===== src/rtl/shift_pkg.sv =====
// Shared types and constants for the multi-cycle shift sequencer.
package shift_pkg;

    typedef enum logic [1:0] {
        IDLE  = 2'd0,
        SHIFT = 2'd1,
        DONE  = 2'd2
    } state_t;

    localparam logic DIR_LEFT  = 1'b0;
    localparam logic DIR_RIGHT = 1'b1;

    localparam int WIDTH = 4;
    localparam int AMT_W = 3;

endpackage


===== src/rtl/multi_shift_seq.sv =====
// Drives an external combinational 1-bit shifter once per clock to build an
// N-bit logical shift, with valid/ready request and result handshakes.
module multi_shift_seq
    import shift_pkg::*;
#(
    parameter int WIDTH = shift_pkg::WIDTH,
    parameter int AMT_W = shift_pkg::AMT_W
) (
    input  logic             clk,
    input  logic             nrst,
    input  logic             in_valid,
    output logic             in_ready,
    input  logic [WIDTH-1:0] in_data,
    input  logic [AMT_W-1:0] in_amt,
    input  logic             in_dir,
    output logic [WIDTH-1:0] sh_i,
    output logic             sh_l,
    output logic             sh_r,
    input  logic [WIDTH-1:0] sh_o,
    output logic             out_valid,
    input  logic             out_ready,
    output logic [WIDTH-1:0] out_data,
    output logic             busy
);

    state_t             state_q, state_d;
    logic [WIDTH-1:0]   data_q,  data_d;
    logic [AMT_W-1:0]   cnt_q,   cnt_d;
    logic               dir_q,   dir_d;

    always_ff @(posedge clk) begin
        if (!nrst) begin
            state_q <= IDLE;
            data_q  <= '0;
            cnt_q   <= '0;
            dir_q   <= 1'b0;
        end else begin
            state_q <= state_d;
            data_q  <= data_d;
            cnt_q   <= cnt_d;
            dir_q   <= dir_d;
        end
    end

    // Outputs depend only on registered state, so there is no input-to-output path.
    always_comb begin
        state_d   = state_q;
        data_d    = data_q;
        cnt_d     = cnt_q;
        dir_d     = dir_q;
        in_ready  = 1'b0;
        out_valid = 1'b0;
        sh_l      = 1'b0;
        sh_r      = 1'b0;
        unique case (state_q)
            IDLE: begin
                in_ready = 1'b1;
                if (in_valid) begin
                    data_d  = in_data;
                    cnt_d   = in_amt;
                    dir_d   = in_dir;
                    state_d = (in_amt != '0) ? SHIFT : DONE;
                end
            end
            SHIFT: begin
                sh_l   = (dir_q == DIR_LEFT);
                sh_r   = (dir_q == DIR_RIGHT);
                data_d = sh_o;
                cnt_d  = cnt_q - AMT_W'(1);
                if (cnt_q == AMT_W'(1)) begin
                    state_d = DONE;
                end
            end
            DONE: begin
                out_valid = 1'b1;
                if (out_ready) begin
                    state_d = IDLE;
                end
            end
            default: begin
                state_d = IDLE;
            end
        endcase
    end

    assign sh_i     = data_q;
    assign out_data = data_q;
    assign busy     = (state_q != IDLE);

endmodule

===== config.mk =====
export PLATFORM = asap7
export DESIGN_NAME = multi_shift_seq
export DESIGN_NICKNAME = d
export VERILOG_FILES = /design/src/rtl/shift_pkg.sv /design/src/rtl/multi_shift_seq.sv
export SDC_FILE = /design/constraint.sdc
export NUM_CORES = 1
export LEC_CHECK = 0
export BUFFER_PORTS_ARGS = -buffer_cell BUFx2_ASAP7_75t_R
export CORE_MARGIN = 1
export CORE_UTILIZATION = 25
export CORNER = BC
export CTS_CLUSTER_SIZE = 12
export DETAILED_ROUTE_END_ITERATION = 6
export SLEW_MARGIN = 10
export SYNTH_ARGS = -nofsm -noshare
export SYNTH_HDL_FRONTEND = slang
export SYNTH_SLANG_ARGS = --single-unit

===== constraint.sdc =====
# times in ps, capacitances in fF
create_clock -name clk -period 190 [get_ports clk]
set_input_delay 0 -clock clk [delete_from_list [all_inputs] [get_ports clk]]
set_output_delay 0 -clock clk [all_outputs]
set_load 2 [all_outputs]

===== asap7_excerpts/config.mk =====
# Excerpt of asap7/config.mk
# A value set with ?= is a default, which the design's own settings replace.
export DONT_USE_CELLS          = *x1p*_ASAP7* *xp*_ASAP7*
export DONT_USE_CELLS          += SDF* ICG*
export MIN_ROUTING_LAYER       ?= M2
export MIN_CLK_ROUTING_LAYER   ?= M4
export MAX_ROUTING_LAYER       ?= M7

===== asap7_excerpts/tech.lef =====
# Excerpt of asap7/lef/asap7_tech_1x_201209.lef
LAYER M2
  TYPE ROUTING ;
  DIRECTION HORIZONTAL ;
  WIDTH 0.018 ;
  PITCH 0.045 0.036 ;
END M2
LAYER M3
  TYPE ROUTING ;
  DIRECTION VERTICAL ;
  PITCH 0.036 ;
  WIDTH 0.018 ;
END M3
LAYER M4
  TYPE ROUTING ;
  DIRECTION HORIZONTAL ;
  PITCH 0.048 ;
  WIDTH 0.024 ;
END M4
LAYER M5
  TYPE ROUTING ;
  DIRECTION VERTICAL ;
  PITCH 0.048 ;
  WIDTH 0.024 ;
END M5
LAYER M6
  TYPE ROUTING ;
  DIRECTION HORIZONTAL ;
  PITCH 0.064 ;
  WIDTH 0.032 ;
END M6
LAYER M7
  TYPE ROUTING ;
  DIRECTION VERTICAL ;
  PITCH 0.064 ;
  WIDTH 0.032 ;
  TYPE ROUTING ;
  DIRECTION VERTICAL ;
END M7
# Excerpt of asap7/lef/asap7sc7p5t_28_R_1x_220121a.lef
SITE asap7sc7p5t
  CLASS CORE ;
  SIZE 0.054 BY 0.270 ;
END asap7sc7p5t

===== asap7_excerpts/setRC.tcl =====
# Excerpt of asap7/setRC.tcl
# kohm/um and fF/um, for estimates until the routed wires are extracted.
set_layer_rc -layer M2 -resistance 4.62311E-02 -capacitance 1.84542E-01
set_layer_rc -layer M3 -resistance 3.63251E-02 -capacitance 1.53955E-01
set_layer_rc -layer M4 -resistance 2.03083E-02 -capacitance 1.89434E-01
set_layer_rc -layer M5 -resistance 1.93005E-02 -capacitance 1.71593E-01
set_layer_rc -layer M6 -resistance 1.18619E-02 -capacitance 1.76146E-01
set_layer_rc -layer M7 -resistance 1.25311E-02 -capacitance 1.47030E-01
set_wire_rc -signal -resistance 3.23151E-02 -capacitance 1.73323E-01
set_wire_rc -clock -resistance 5.13971E-02 -capacitance 1.44549E-01

===== asap7_excerpts/cells.lib =====
/* Parts of the Liberty data used for synthesis and timing (excerpt, values as in the source). It
   holds, for a selection of cell families, the type with the most total area after synthesis (run
   1). It also covers part of the worst setup path after layout (run 1). Delay tables are given for
   some arcs of that path. All files have the units and conditions of the first. Other cells,
   attributes and tables are omitted. */
/* asap7/lib/NLDM/asap7sc7p5t_INVBUF_RVT_FF_nldm_220122.lib.gz */
library (asap7sc7p5t_INVBUF_RVT_FF_nldm_211120) {
  delay_model : table_lookup;
  capacitive_load_unit (1,ff);
  leakage_power_unit : "1pW";
  time_unit : "1ps";
  voltage_unit : "1V";
  input_threshold_pct_fall : 50;
  input_threshold_pct_rise : 50;
  nom_temperature : 0;
  nom_voltage : 0.77;
  output_threshold_pct_fall : 50;
  output_threshold_pct_rise : 50;
  slew_lower_threshold_pct_fall : 10;
  slew_lower_threshold_pct_rise : 10;
  slew_upper_threshold_pct_fall : 90;
  slew_upper_threshold_pct_rise : 90;
  operating_conditions (PVT_0P77V_0C) {
    process : 1;
    temperature : 0;
    voltage : 0.77;
  }
  lu_table_template (delay_template_7x7_x1) {
    variable_1 : input_net_transition;
    variable_2 : total_output_net_capacitance;
  }
  cell (BUFx2_ASAP7_75t_R) {
    area : 0.0729;
    pin (Y) {
      direction : output;
      function : "A";
      timing () {
        related_pin : "A";
        timing_sense : positive_unate;
        timing_type : combinational;
        cell_fall (delay_template_7x7_x1) {
          index_1 ("5, 10, 20, 40, 80, 160, 320");
          index_2 ("1.44, 2.88, 5.76, 11.52, 23.04, 46.08, 92.16");
          values ( \
            "13.3951, 15.6055, 19.421, 26.363, 39.8217, 66.6058, 120.096", \
            "15.033, 17.2451, 21.0313, 27.9712, 41.4448, 68.2199, 121.71", \
            "18.1586, 20.3794, 24.1683, 31.066, 44.5322, 71.325, 124.821", \
            "22.9131, 25.2633, 29.1814, 36.1697, 49.6531, 76.4239, 129.922", \
            "29.5341, 32.0679, 36.0939, 43.2757, 56.7233, 83.4518, 136.725", \
            "38.7051, 41.5085, 45.8997, 53.2235, 66.7106, 93.3994, 146.873", \
            "51.8613, 55.0698, 59.9474, 67.7138, 81.4166, 108.192, 161.789" \
          );
        }
      }
    }
    pin (A) {
      direction : input;
      capacitance : 0.577042;
      rise_capacitance : 0.577042;
      fall_capacitance : 0.576706;
    }
  }
}
/* asap7/lib/NLDM/asap7sc7p5t_OA_RVT_FF_nldm_211120.lib.gz */
library (asap7sc7p5t_OA_RVT_FF_nldm_211120) {
  cell (OA211x2_ASAP7_75t_R) {
    area : 0.11664;
    leakage_power () {
      value : 109.87;
    }
    pin (Y) {
      direction : output;
      function : "(A1 * B * C) + (A2 * B * C)";
    }
    pin (A1) {
      direction : input;
      capacitance : 0.541166;
      rise_capacitance : 0.536639;
      fall_capacitance : 0.541166;
    }
    pin (A2) {
      direction : input;
      capacitance : 0.570419;
      rise_capacitance : 0.570067;
      fall_capacitance : 0.570419;
    }
    pin (B) {
      direction : input;
      capacitance : 0.437017;
      rise_capacitance : 0.437017;
      fall_capacitance : 0.430291;
    }
    pin (C) {
      direction : input;
      capacitance : 0.447261;
      rise_capacitance : 0.447261;
      fall_capacitance : 0.439142;
    }
  }
}
/* asap7/lib/NLDM/asap7sc7p5t_SIMPLE_RVT_FF_nldm_211120.lib.gz */
library (asap7sc7p5t_SIMPLE_RVT_FF_nldm_250407) {
  lu_table_template (delay_template_7x7) {
    variable_1 : input_net_transition;
    variable_2 : total_output_net_capacitance;
  }
  cell (AND3x1_ASAP7_75t_R) {
    area : 0.08748;
    cell_leakage_power : 64.4823;
    leakage_power () {
      value : 64.4823;
    }
    pin (Y) {
      direction : output;
      function : "(A * B * C)";
    }
    pin (A) {
      direction : input;
      capacitance : 0.653322;
      rise_capacitance : 0.652422;
      fall_capacitance : 0.653322;
    }
    pin (B) {
      direction : input;
      capacitance : 0.612447;
      rise_capacitance : 0.612447;
      fall_capacitance : 0.601276;
    }
    pin (C) {
      direction : input;
      capacitance : 0.645417;
      rise_capacitance : 0.645417;
      fall_capacitance : 0.633478;
    }
  }
  cell (NAND2x1_ASAP7_75t_R) {
    area : 0.08748;
    pin (Y) {
      direction : output;
      function : "(!A) + (!B)";
      timing () {
        related_pin : "B";
        timing_sense : negative_unate;
        timing_type : combinational;
        cell_rise (delay_template_7x7) {
          index_1 ("5, 10, 20, 40, 80, 160, 320");
          index_2 ("0.72, 1.44, 2.88, 5.76, 11.52, 23.04, 46.08");
          values ( \
            "6.22961, 8.31209, 12.2772, 19.9626, 35.14, 65.3641, 125.764", \
            "7.80387, 9.91639, 13.8902, 21.6295, 36.8554, 67.1283, 127.512", \
            "10.0462, 12.84, 17.2648, 25.0184, 40.2995, 70.6058, 131.058", \
            "13.3297, 16.99, 22.7989, 31.8865, 47.2529, 77.6117, 138.115", \
            "18.2496, 23.0692, 30.6842, 42.7136, 61.0688, 91.7357, 152.261", \
            "25.8527, 32.0535, 42.1948, 58.0262, 82.2779, 119.461, 180.477", \
            "38.1517, 46.3585, 59.5284, 80.5217, 112.785, 161.697, 236.168" \
          );
        }
      }
    }
    pin (A) {
      direction : input;
      capacitance : 1.07898;
      rise_capacitance : 1.07898;
      fall_capacitance : 1.04531;
    }
    pin (B) {
      direction : input;
      capacitance : 1.08055;
      rise_capacitance : 1.07894;
      fall_capacitance : 1.08055;
    }
  }
}
/* asap7/lib/NLDM/asap7sc7p5t_SEQ_RVT_FF_nldm_220123.lib */
library (asap7sc7p5t_SEQ_RVT_FF_nldm_220123) {
  cell (DFFHQNx1_ASAP7_75t_R) {
    area : 0.2916;
    leakage_power () {
      value : 150.698;
    }
    pin (QN) {
      direction : output;
      function : "IQN";
    }
    pin (CLK) {
      direction : input;
      capacitance : 0.52201;
      rise_capacitance : 0.517449;
      fall_capacitance : 0.52201;
    }
    pin (D) {
      direction : input;
      capacitance : 0.62135;
      rise_capacitance : 0.62135;
      fall_capacitance : 0.619256;
    }
    ff (IQN,IQNN) {
      clocked_on : "CLK";
      next_state : "!D";
    }
  }
}

# The excerpt's cells in the synthesized netlist (run 1)
synth_cell_usage:
  columns: ["cell_type", "count", "area_um2"]
  rows:
  - ["DFFHQNx1", 10, 2.916]
  - ["OA211x2", 8, 0.933]
  - ["AND3x1", 10, 0.875]
  - ["NAND2x1", 8, 0.700]
  - ["BUFx2", 4, 0.292]
  - ["types not in the excerpt (17)", 38, 3.397]
  - ["total", 78, 9.112]

# Slew, load and delay along the final worst setup path (run 1)
# With extracted wires. A load is pins plus wire; the timer also models wire resistance, so a delay can differ from the table's value at that load.
layout_path_start:
  kind: "register to output"
  launch_clock_arrival_ps: 29.5
layout_path_arcs:
  columns: ["cell_type", "pins", "edges", "wire_delay_in_ps", "input_transition_ps", "fanout", "load_cap_fF", "cell_delay_ps", "out_arrival_ps"]
  rows:
  - ["DFFHQNx1", "CLK->QN", "rise->fall", 0.0, 15.2, 10, 8.88, 60.6, 90.2]
  - ["NAND2x1", "B->Y", "fall->rise", 1.5, 56.3, 7, 7.02, 39.6, 131.2]
  - ["NOR2x1", "B->Y", "rise->fall", 0.5, 54.2, 1, 0.63, 11.7, 143.4]
  - ["BUFx2", "A->Y", "fall->fall", 0.0, 13.6, 1, 2.14, 17.2, 160.6]
layout_path_end:
  arrival_ps: 160.8
  required_time_ps: 190.0
  setup_slack_ps: 29.2

==> impl_metrics.tcl, run 1 <==
set metrics [dict create \
    p_sw_mw 0.0884 \
    worstHoldStart "in_dir" \
    status "finished clean" \
    totalWireLength_um 208 \
    fp-row-count 22 \
    synth-main-ff-cell "DFFHQNx1" \
    finalCritPeriodShare_pct 84.6 \
    avgSynthCellArea_um2 0.117 \
    syn_area_um2 9.11 \
    die_width_um 8.04 \
    cts_tree "built" \
    ant_nets 0 \
    final-setup-viol-count 0 \
    maxCapViolations 0 \
    clock_sinks 10 \
    regArea_um2 2.92 \
    multi_input_area_um2 5.13 \
    synth_area_leaders "DFFHQNx1 (32%), OA211x2 (10%), AND3x1 (9.6%), AO21x1 (7.7%), NAND2x1 (7.7%)" \
    clockBufferDepth 2 \
    drc 0 \
    cts_buffers 3 \
    reg2reg_from "state_q[1]" \
    slew_headroom_pct 80.4 \
    wl_per_cell_um 1.35 \
    rsz0062_at_grt "false" \
    cts-root-buf "BUFx2" \
    vias 830 \
    overflow 0 \
    yosysTopAreaCellShare_pct 32.0 \
    finalClockSkew_ps 1.43 \
    worst_setup_path_start_kind "flip-flop" \
    area_growth_syn_to_layout_pct 39.5 \
    dieArea_um2 64.6 \
    pwr-share-clk_pct 23.6 \
    hp-class "in2reg" \
    synth.distinct_cells 22 \
    cp_max_fo 10 \
    clkLatencyLatePin_ps 30 \
    slowest_delay_ps 61 \
    drive_gt1_share_pct 52.7 \
    async_reset_ff_share_pct 0 \
    slowest_stage "DFFHQNx1" \
    fillers 193 \
    grt_pass1_wl_um 345 \
    fin_nets 127 \
    setup_tns_ps 0 \
    boundaryPins 29 \
    portBuffers 28 \
    cts_htree_levels 1 \
    synth_seq_cells 10 \
    path_clk_slew_ps 15 \
    drt-initial-drc-count 4 \
    synthCells 78 \
    cp_cell_sequence "NAND2x1 > NOR2x1 > BUFx2" \
    cp.required_ps 190 \
    ys_warn_count 1 \
    comb_power_share_pct 38.0 \
    core_um2 35.6 \
    worst_setup_path_end_kind "output port" \
    start_util_pct 25.6 \
    p_seq_share_pct 38.4 \
    grt_use_total_pct 4.19 \
    drt_pass1_iterations 2 \
    p_int_mw 0.183 \
    grt_max_degree 11 \
    clock.fmax_mhz 6220 \
    place_worst_setup_slack_ps 40.5 \
    hold_viol_final 0 \
    gp_congestion 0.475 \
    grt_pass1_vias 826 \
    power.leakage_nw 7.60 \
    startpoint "state_q[1]" \
    via_per_inst 5.39 \
    worstMarginPinSlew_ps 62.9 \
    ys_seq_area_share_pct 32.0 \
    synth_top_cell_by_area "DFFHQNx1" \
    drv_slew 0 \
    crit_type "reg2out" \
    syn_nets 94 \
    post-route-min-period_ps 161 \
    diodes 0 \
    cts_setup_buffers 0 \
    ir_drop_v 0.00379 \
    place_hpwl_um 159 \
    fin_ws_ps 29.2 \
    p_per_area_nw_per_um2 21300 \
    netSwitchingFraction_pct 32.6 \
    netlist_top_cells_count "AND3x1 (10), DFFHQNx1 (10), INVx1 (9)" \
    die_h_um 8.04 \
    critPathArrivalTime_ps 161 \
]
## cells in the final DEF (no fill, tap or decap), types with 2 or more instances in the layout
cell,Yosys,routed
OA211x2,8,8
BUFx2,4,35
BUFx3,1,2
OR3x1,2,2
DFFHQNx1,10,10
AND3x1,10,10
INVx1,9,9
OA21x2,4,4
NAND2x1,8,8
AND2x2,3,3
AO21x1,8,8
## worst paths after layout
| kind | end | slack, ps | cells past startpoint |
|---|---|---|---|
| setup reg to reg | cnt_q[0] | 30 | 4 |
| hold / removal | dir_q | 1 | 3 |
| setup / recovery | sh_r | 29 | 3 |
| hold reg to reg | cnt_q[2] | 56 | 2 |
## metrics by stage
stage          cells  instance area [um2]  total power, mW  utilization (%)  hold WS, ps
6_report         154                 12.7            0.271             35.7         1.43
5_1_grt          154                 12.7            0.280             35.7        0.861
4_1_cts          154                 12.7            0.272             35.7         1.68
3_5_place_dp     146                 12.1            0.207             33.9         22.8
3_3_place_gp     146                 12.1            0.207             33.9         22.9
2_1_floorplan     78                 9.11            0.184                -        0.233
## cell type report
type	instances	area share (%)
well taps	44	10.1
inverters	11	4.24
clock buffers	4	2.64
multi-input cells	51	40.4
flip-flops and latches	10	22.9
repair buffers	34	19.7
## registers in the layout, indices dropped and copies added, names as in the netlist
name,flops
cnt_q,3
out_data,4
state_q,2
dir_q,1
## kinds of logic (layout without fill, tap and decap cells)
group                  Yosys count  count (layout)  synth area share, %
buffers and inverters           17              49                 11.7
flip-flops                      10              10                 32.0
XOR/XNOR                         1               1                 1.76
AND/OR/NAND/NOR                 27              27                 27.4
AO/OA/AOI/OAI                   23              23                 27.2
## repair_timing
action,CTS,global route
hold buffers,4,0
hold endpoints to repair,4,0
resized for setup,0,0
## critical path: cells and delay by family, from the launching register on
| family | cells | cell delay [ps] |
|---|---|---|
| buffers and inverters | 1 | 17 |
| DFF | 1 | 61 |
| and+or+nand+nor | 2 | 51 |
## layer usage
metal	routed length [um]	up-vias	global-route usage, %
M2	80	422	8.52
M1	-	327	-
M4	26	13	2.89
M3	89	68	7.53
M7	0	-	0
M5	11	0	1.78
M6	0	0	0
## power groups by stage
stage / Combinational (mW) / Clock (mW) / Sequential (mW)
final: 0.103 / 0.0641 / 0.104
after global placement: 0.100 / 0 / 0.107
after CTS: 0.103 / 0.0646 / 0.104
after floorplan: 0.0794 / 0 / 0.104
after detailed placement: 0.100 / 0 / 0.107
after global routing: 0.108 / 0.0676 / 0.105
Note: power is estimated with default switching activity, not from simulation.
==> run 2, diff against run 1 <==
- clock period: 190 -> 150 ps (I/O delays scaled with it)
==> run 2 against run 1 <==
Compared with the run above:
- combinational power increased by 29%
- die area did not move
- clock power increased by 27%
- power grew 27%
- cell area up 1.4%
- highest routed layer unchanged
- setup slack worse by 22 ps
- routed wire length is 3.4% lower
==> impl_metrics.tcl, run 2 (synthesized netlist as in run 1, its figures left out) <==
set metrics [dict create \
    place_area_um2 12.2 \
    vias 787 \
    final_common_cell "BUFx2" \
    maxCapViolations 0 \
    grt_max_degree 15 \
    status "finished clean" \
    clockBufferDepth 2 \
    gp_congestion 0.468 \
    finalClockSkew_ps 1.43 \
    cts_tree "built" \
    setup_tns_ps 0 \
    worst_setup_path_end_kind "output port" \
    critPathArrivalTime_ps 143 \
    diodes 0 \
    cts_htree_levels 1 \
    fin_nets 127 \
    drt-initial-drc-count 23 \
    hold_viol_final 0 \
    die_h_um 8.04 \
    drc 0 \
    power.leakage_nw 7.92 \
    via_per_inst 5.11 \
    fin_ws_ps 6.88 \
    dieArea_um2 64.6 \
    worst_setup_path_start_kind "flip-flop" \
    p_per_area_nw_per_um2 26800 \
    final-setup-viol-count 0 \
    drive_gt1_share_pct 53.6 \
    cts_buffers 3 \
    fillers 195 \
    clock_sinks 10 \
    largest_reg_flops 4 \
    clock.fmax_mhz 6990 \
    overflow 0 \
    boundaryPins 29 \
    area_growth_syn_to_layout_pct 41.4 \
    grt_pass1_wl_um 341 \
    totalWireLength_um 201 \
    portBuffers 28 \
    dpl.cell_count 146 \
    worstMarginPinSlew_ps 59.7 \
    cts-root-buf "BUFx2" \
    cp_max_fo 10 \
    grt_pass1_vias 791 \
    crit_type "reg2out" \
    rsz0062_at_grt "false" \
    reg2reg_depth 4 \
    hp-class "in2reg" \
    cp.required_ps 150 \
    place_hpwl_um 161 \
    place_worst_setup_slack_ps 4.84 \
    slew_headroom_pct 81.3 \
    finalCritPeriodShare_pct 95.4 \
    clkLatencyLatePin_ps 29 \
    die_width_um 8.04 \
    drv_slew 0 \
    finalInstanceArea_um2 12.9 \
    fp-row-count 22 \
    layout_common_cells "BUFx2 (35), AND3x1 (10), DFFHQNx1 (10)" \
    start_util_pct 25.6 \
    ir_drop_v 0.00449 \
    wl_per_cell_um 1.31 \
    core_um2 35.6 \
    drt_pass1_iterations 2 \
    path_clk_slew_ps 16 \
    post-route-min-period_ps 143 \
    whs_path_depth 3 \
    grt_use_total_pct 4.11 \
    ant_nets 0 \
    fin_cells 154 \
]
## run 2: metal layers
metal	vias to the layer above	track usage (%)	wire [um]
M6	0	0	0
M2	395	8.46	78
M4	13	3.21	25
M5	0	1.65	11
M1	327	-	-
M7	-	0	0
M3	52	7.09	85
## run 2: path summary, 6_finish.rpt
| kind | from | end | slack (ps) |
|---|---|---|---|
| worst max-delay path | state_q[0] | sh_r | 7 |
| worst min-delay path | in_dir | dir_q | 2 |
| worst max register to register | state_q[0] | cnt_q[0] | 8 |
| worst min register to register | out_data[3] | out_data[3] | 57 |
## run 2: through the flow
step,power (mW),util (%),hold slack [ps]
floorplan,0.233,-,0.233
global placement,0.264,34.3,23.1
detailed placement,0.264,34.3,23.0
CTS,0.348,36.2,1.28
global route,0.356,36.2,0.755
finish,0.345,36.2,1.76
## run 2: area by class of cell
cell class | instances | area, um2 | area share [%]
inverter | 11 | 0.539 | 4.19
timing repair buffer | 34 | 2.62 | 20.4
tap | 44 | 1.28 | 9.95
clock buffer | 4 | 0.335 | 2.60
multi-input combinational | 51 | 5.19 | 40.3
sequential | 10 | 2.92 | 22.6
## run 2: critical path, stage by stage, from the launching register on
cell and delay [ps]:
DFFHQNx1 49, INVx4 14, NAND2x2 21, NOR2x1 10, BUFx2 17
## run 2: power breakdown
group | total (mW) | switching, mW | internal [mW]
registers | 0.131 | 0.0120 | 0.119
logic | 0.133 | 0.0620 | 0.0713
clock network | 0.0812 | 0.0384 | 0.0428
## run 2: what timing repair did
item	CTS	global route
hold buffers	4	0
gates resized for setup	1	0
setup endpoints to repair	1	0
endpoints found under the hold margin	4	0
setup buffers	0	0
==> run 3, diff against run 2 <==
- CORE_UTILIZATION: 25 -> 48
- PLACE_DENSITY: unset -> 0.79
==> run 3 against run 2 <==
Compared with the run above:
- setup slack better by 3.8 ps
- highest routed layer unchanged
- clock power decreased by 26%
- sequential power about the same
- clock skew about the same
- sequential cell count unchanged
- routed wire length fell by 4.5%
- die area decreased by 37%
- critical path depth did not move
- first-iteration DRC count is 100% lower
- global-route usage is 2.1 points higher
- cell area shrank 4.6%
==> impl_metrics.tcl, run 3 (synthesized netlist as in run 1, its figures left out) <==
set metrics [dict create \
    status "finished clean" \
    clock.fmax_mhz 7180 \
    crit_type "reg2reg" \
    clock_sinks 10 \
    vias 802 \
    slew_headroom_pct 81.5 \
    worst_setup_path_end_kind "flip-flop" \
    fillers 96 \
    dpl.cell_count 132 \
    drv_slew 0 \
    finalCritPeriodShare_pct 92.9 \
    dieArea_um2 40.4 \
    cts_buffers 3 \
    worstMarginPinSlew_ps 59.2 \
    cts_htree_levels 1 \
    final-setup-viol-count 0 \
    gp_congestion 0.516 \
    crit_family "compound AO/OA/AOI/OAI gates" \
    largest_reg_flops 4 \
    drt_pass1_iterations 1 \
    final_util_pct 70.3 \
    fin_cells 138 \
    die_h_um 6.36 \
    overflow 0 \
    boundaryPins 29 \
    cp.required_ps 172 \
    via_per_inst 5.81 \
    cts_tree "built" \
    drive_gt1_share_pct 52.8 \
    fp-row-count 15 \
    hold_viol_final 0 \
    drc 0 \
    post-route-min-period_ps 139 \
    worst_setup_path_start_kind "flip-flop" \
    start_util_pct 52.1 \
    cp_cell_sequence "INVx4 > OAI21x1 > AO21x1 > OA21x2" \
    grt_max_degree 15 \
    grt_pass1_wl_um 320 \
    portBuffers 28 \
    wl_per_cell_um 1.39 \
    clkLatencyLatePin_ps 29 \
    ant_nets 0 \
    core_um2 17.5 \
    path_clk_slew_ps 14 \
    grt_pass1_vias 787 \
    die_width_um 6.36 \
    totalWireLength_um 192 \
    fin_nets 126 \
    area_growth_syn_to_layout_pct 34.9 \
    hp-class "in2reg" \
    clockBufferDepth 2 \
    final_common_cell "BUFx2" \
    cp_max_fo 10 \
    power.leakage_nw 7.78 \
    finalClockSkew_ps 1.39 \
    cts-root-buf "BUFx2" \
    ir_drop_v 0.00834 \
    rsz0062_at_grt "false" \
    critPathArrivalTime_ps 161 \
    setup_tns_ps 0 \
    slowest_stage "DFFHQNx1" \
    grt_use_total_pct 6.20 \
    maxCapViolations 0 \
    path_buf_inv 1 \
    p_per_area_nw_per_um2 26400 \
    cts_setup_buffers 0 \
    layout_common_cells "BUFx2 (34), AND3x1 (10), DFFHQNx1 (10)" \
    diodes 0 \
    place_hpwl_um 153 \
    drt-initial-drc-count 0 \
    slowest_delay_ps 49 \
]
## run 3: changes by cell type in the layout (fill, tap and decap cells not counted), sizes merged
cell	delta
BUF	-2
## run 3: final cells by class
class	instances	area (um2)	share of cell area (%)
Multi-Input combinational cell	51	5.19	42.2
Inverter	11	0.539	4.39
Timing Repair Buffer	33	2.55	20.8
Clock buffer	3	0.219	1.78
Tap cell	30	0.875	7.12
Sequential cell	10	2.92	23.7
## run 3: what timing repair did
action	4_1_cts	5_1_grt
endpoints found under the hold margin	3	0
hold buffers	3	0
setup endpoints to repair	0	1
gates resized for setup	0	1
## run 3: final timing paths
check	start	endpoint	slack (ps)	cells past startpoint
setup / recovery	state_q[0]	cnt_q[0]	11	4
hold / removal	in_amt[2]	cnt_q[2]	1	3
setup reg to reg	state_q[0]	cnt_q[0]	11	4
hold reg to reg	out_data[2]	out_data[2]	57	2
## run 3: power by group
part	leakage (nW)	internal (mW)	switching, mW
Sequential	1.61	0.119	0.0119
Combinational	6.05	0.0709	0.0622
Clock	0.130	0.0270	0.0331
Total	7.78	0.217	0.107
## run 3: per-stage QoR
| stage | worst slack [ps] | hold WS, ps | cell area (um2) | total power [mW] |
|---|---|---|---|---|
| floorplan | 9.13 | 0.233 | 9.11 | 0.233 |
| CTS | 2.37 | 1.28 | 12.2 | 0.324 |
| detailed placement | 5.55 | 23.5 | 11.8 | 0.264 |
| global placement | 6.76 | 23.3 | 11.8 | 0.263 |
| finish | 10.7 | 1.39 | 12.3 | 0.324 |
| global route | 6.68 | 1.79 | 12.3 | 0.333 |
## run 3: worst min-delay path, delay by kind of cell
kind            cells  cell delay [ps]
compound gates      2               30
buf+inv             1               12
## run 3: layer usage
metal | wire [um] | GRT usage [%] | up-vias
M1 | - | - | 324
M2 | 67 | 12.2 | 400
M3 | 90 | 11.7 | 59
M4 | 19 | 2.68 | 19
M5 | 15 | 3.90 | 0
M6 | 0 | 0 | 0
M7 | 0 | 0 | -
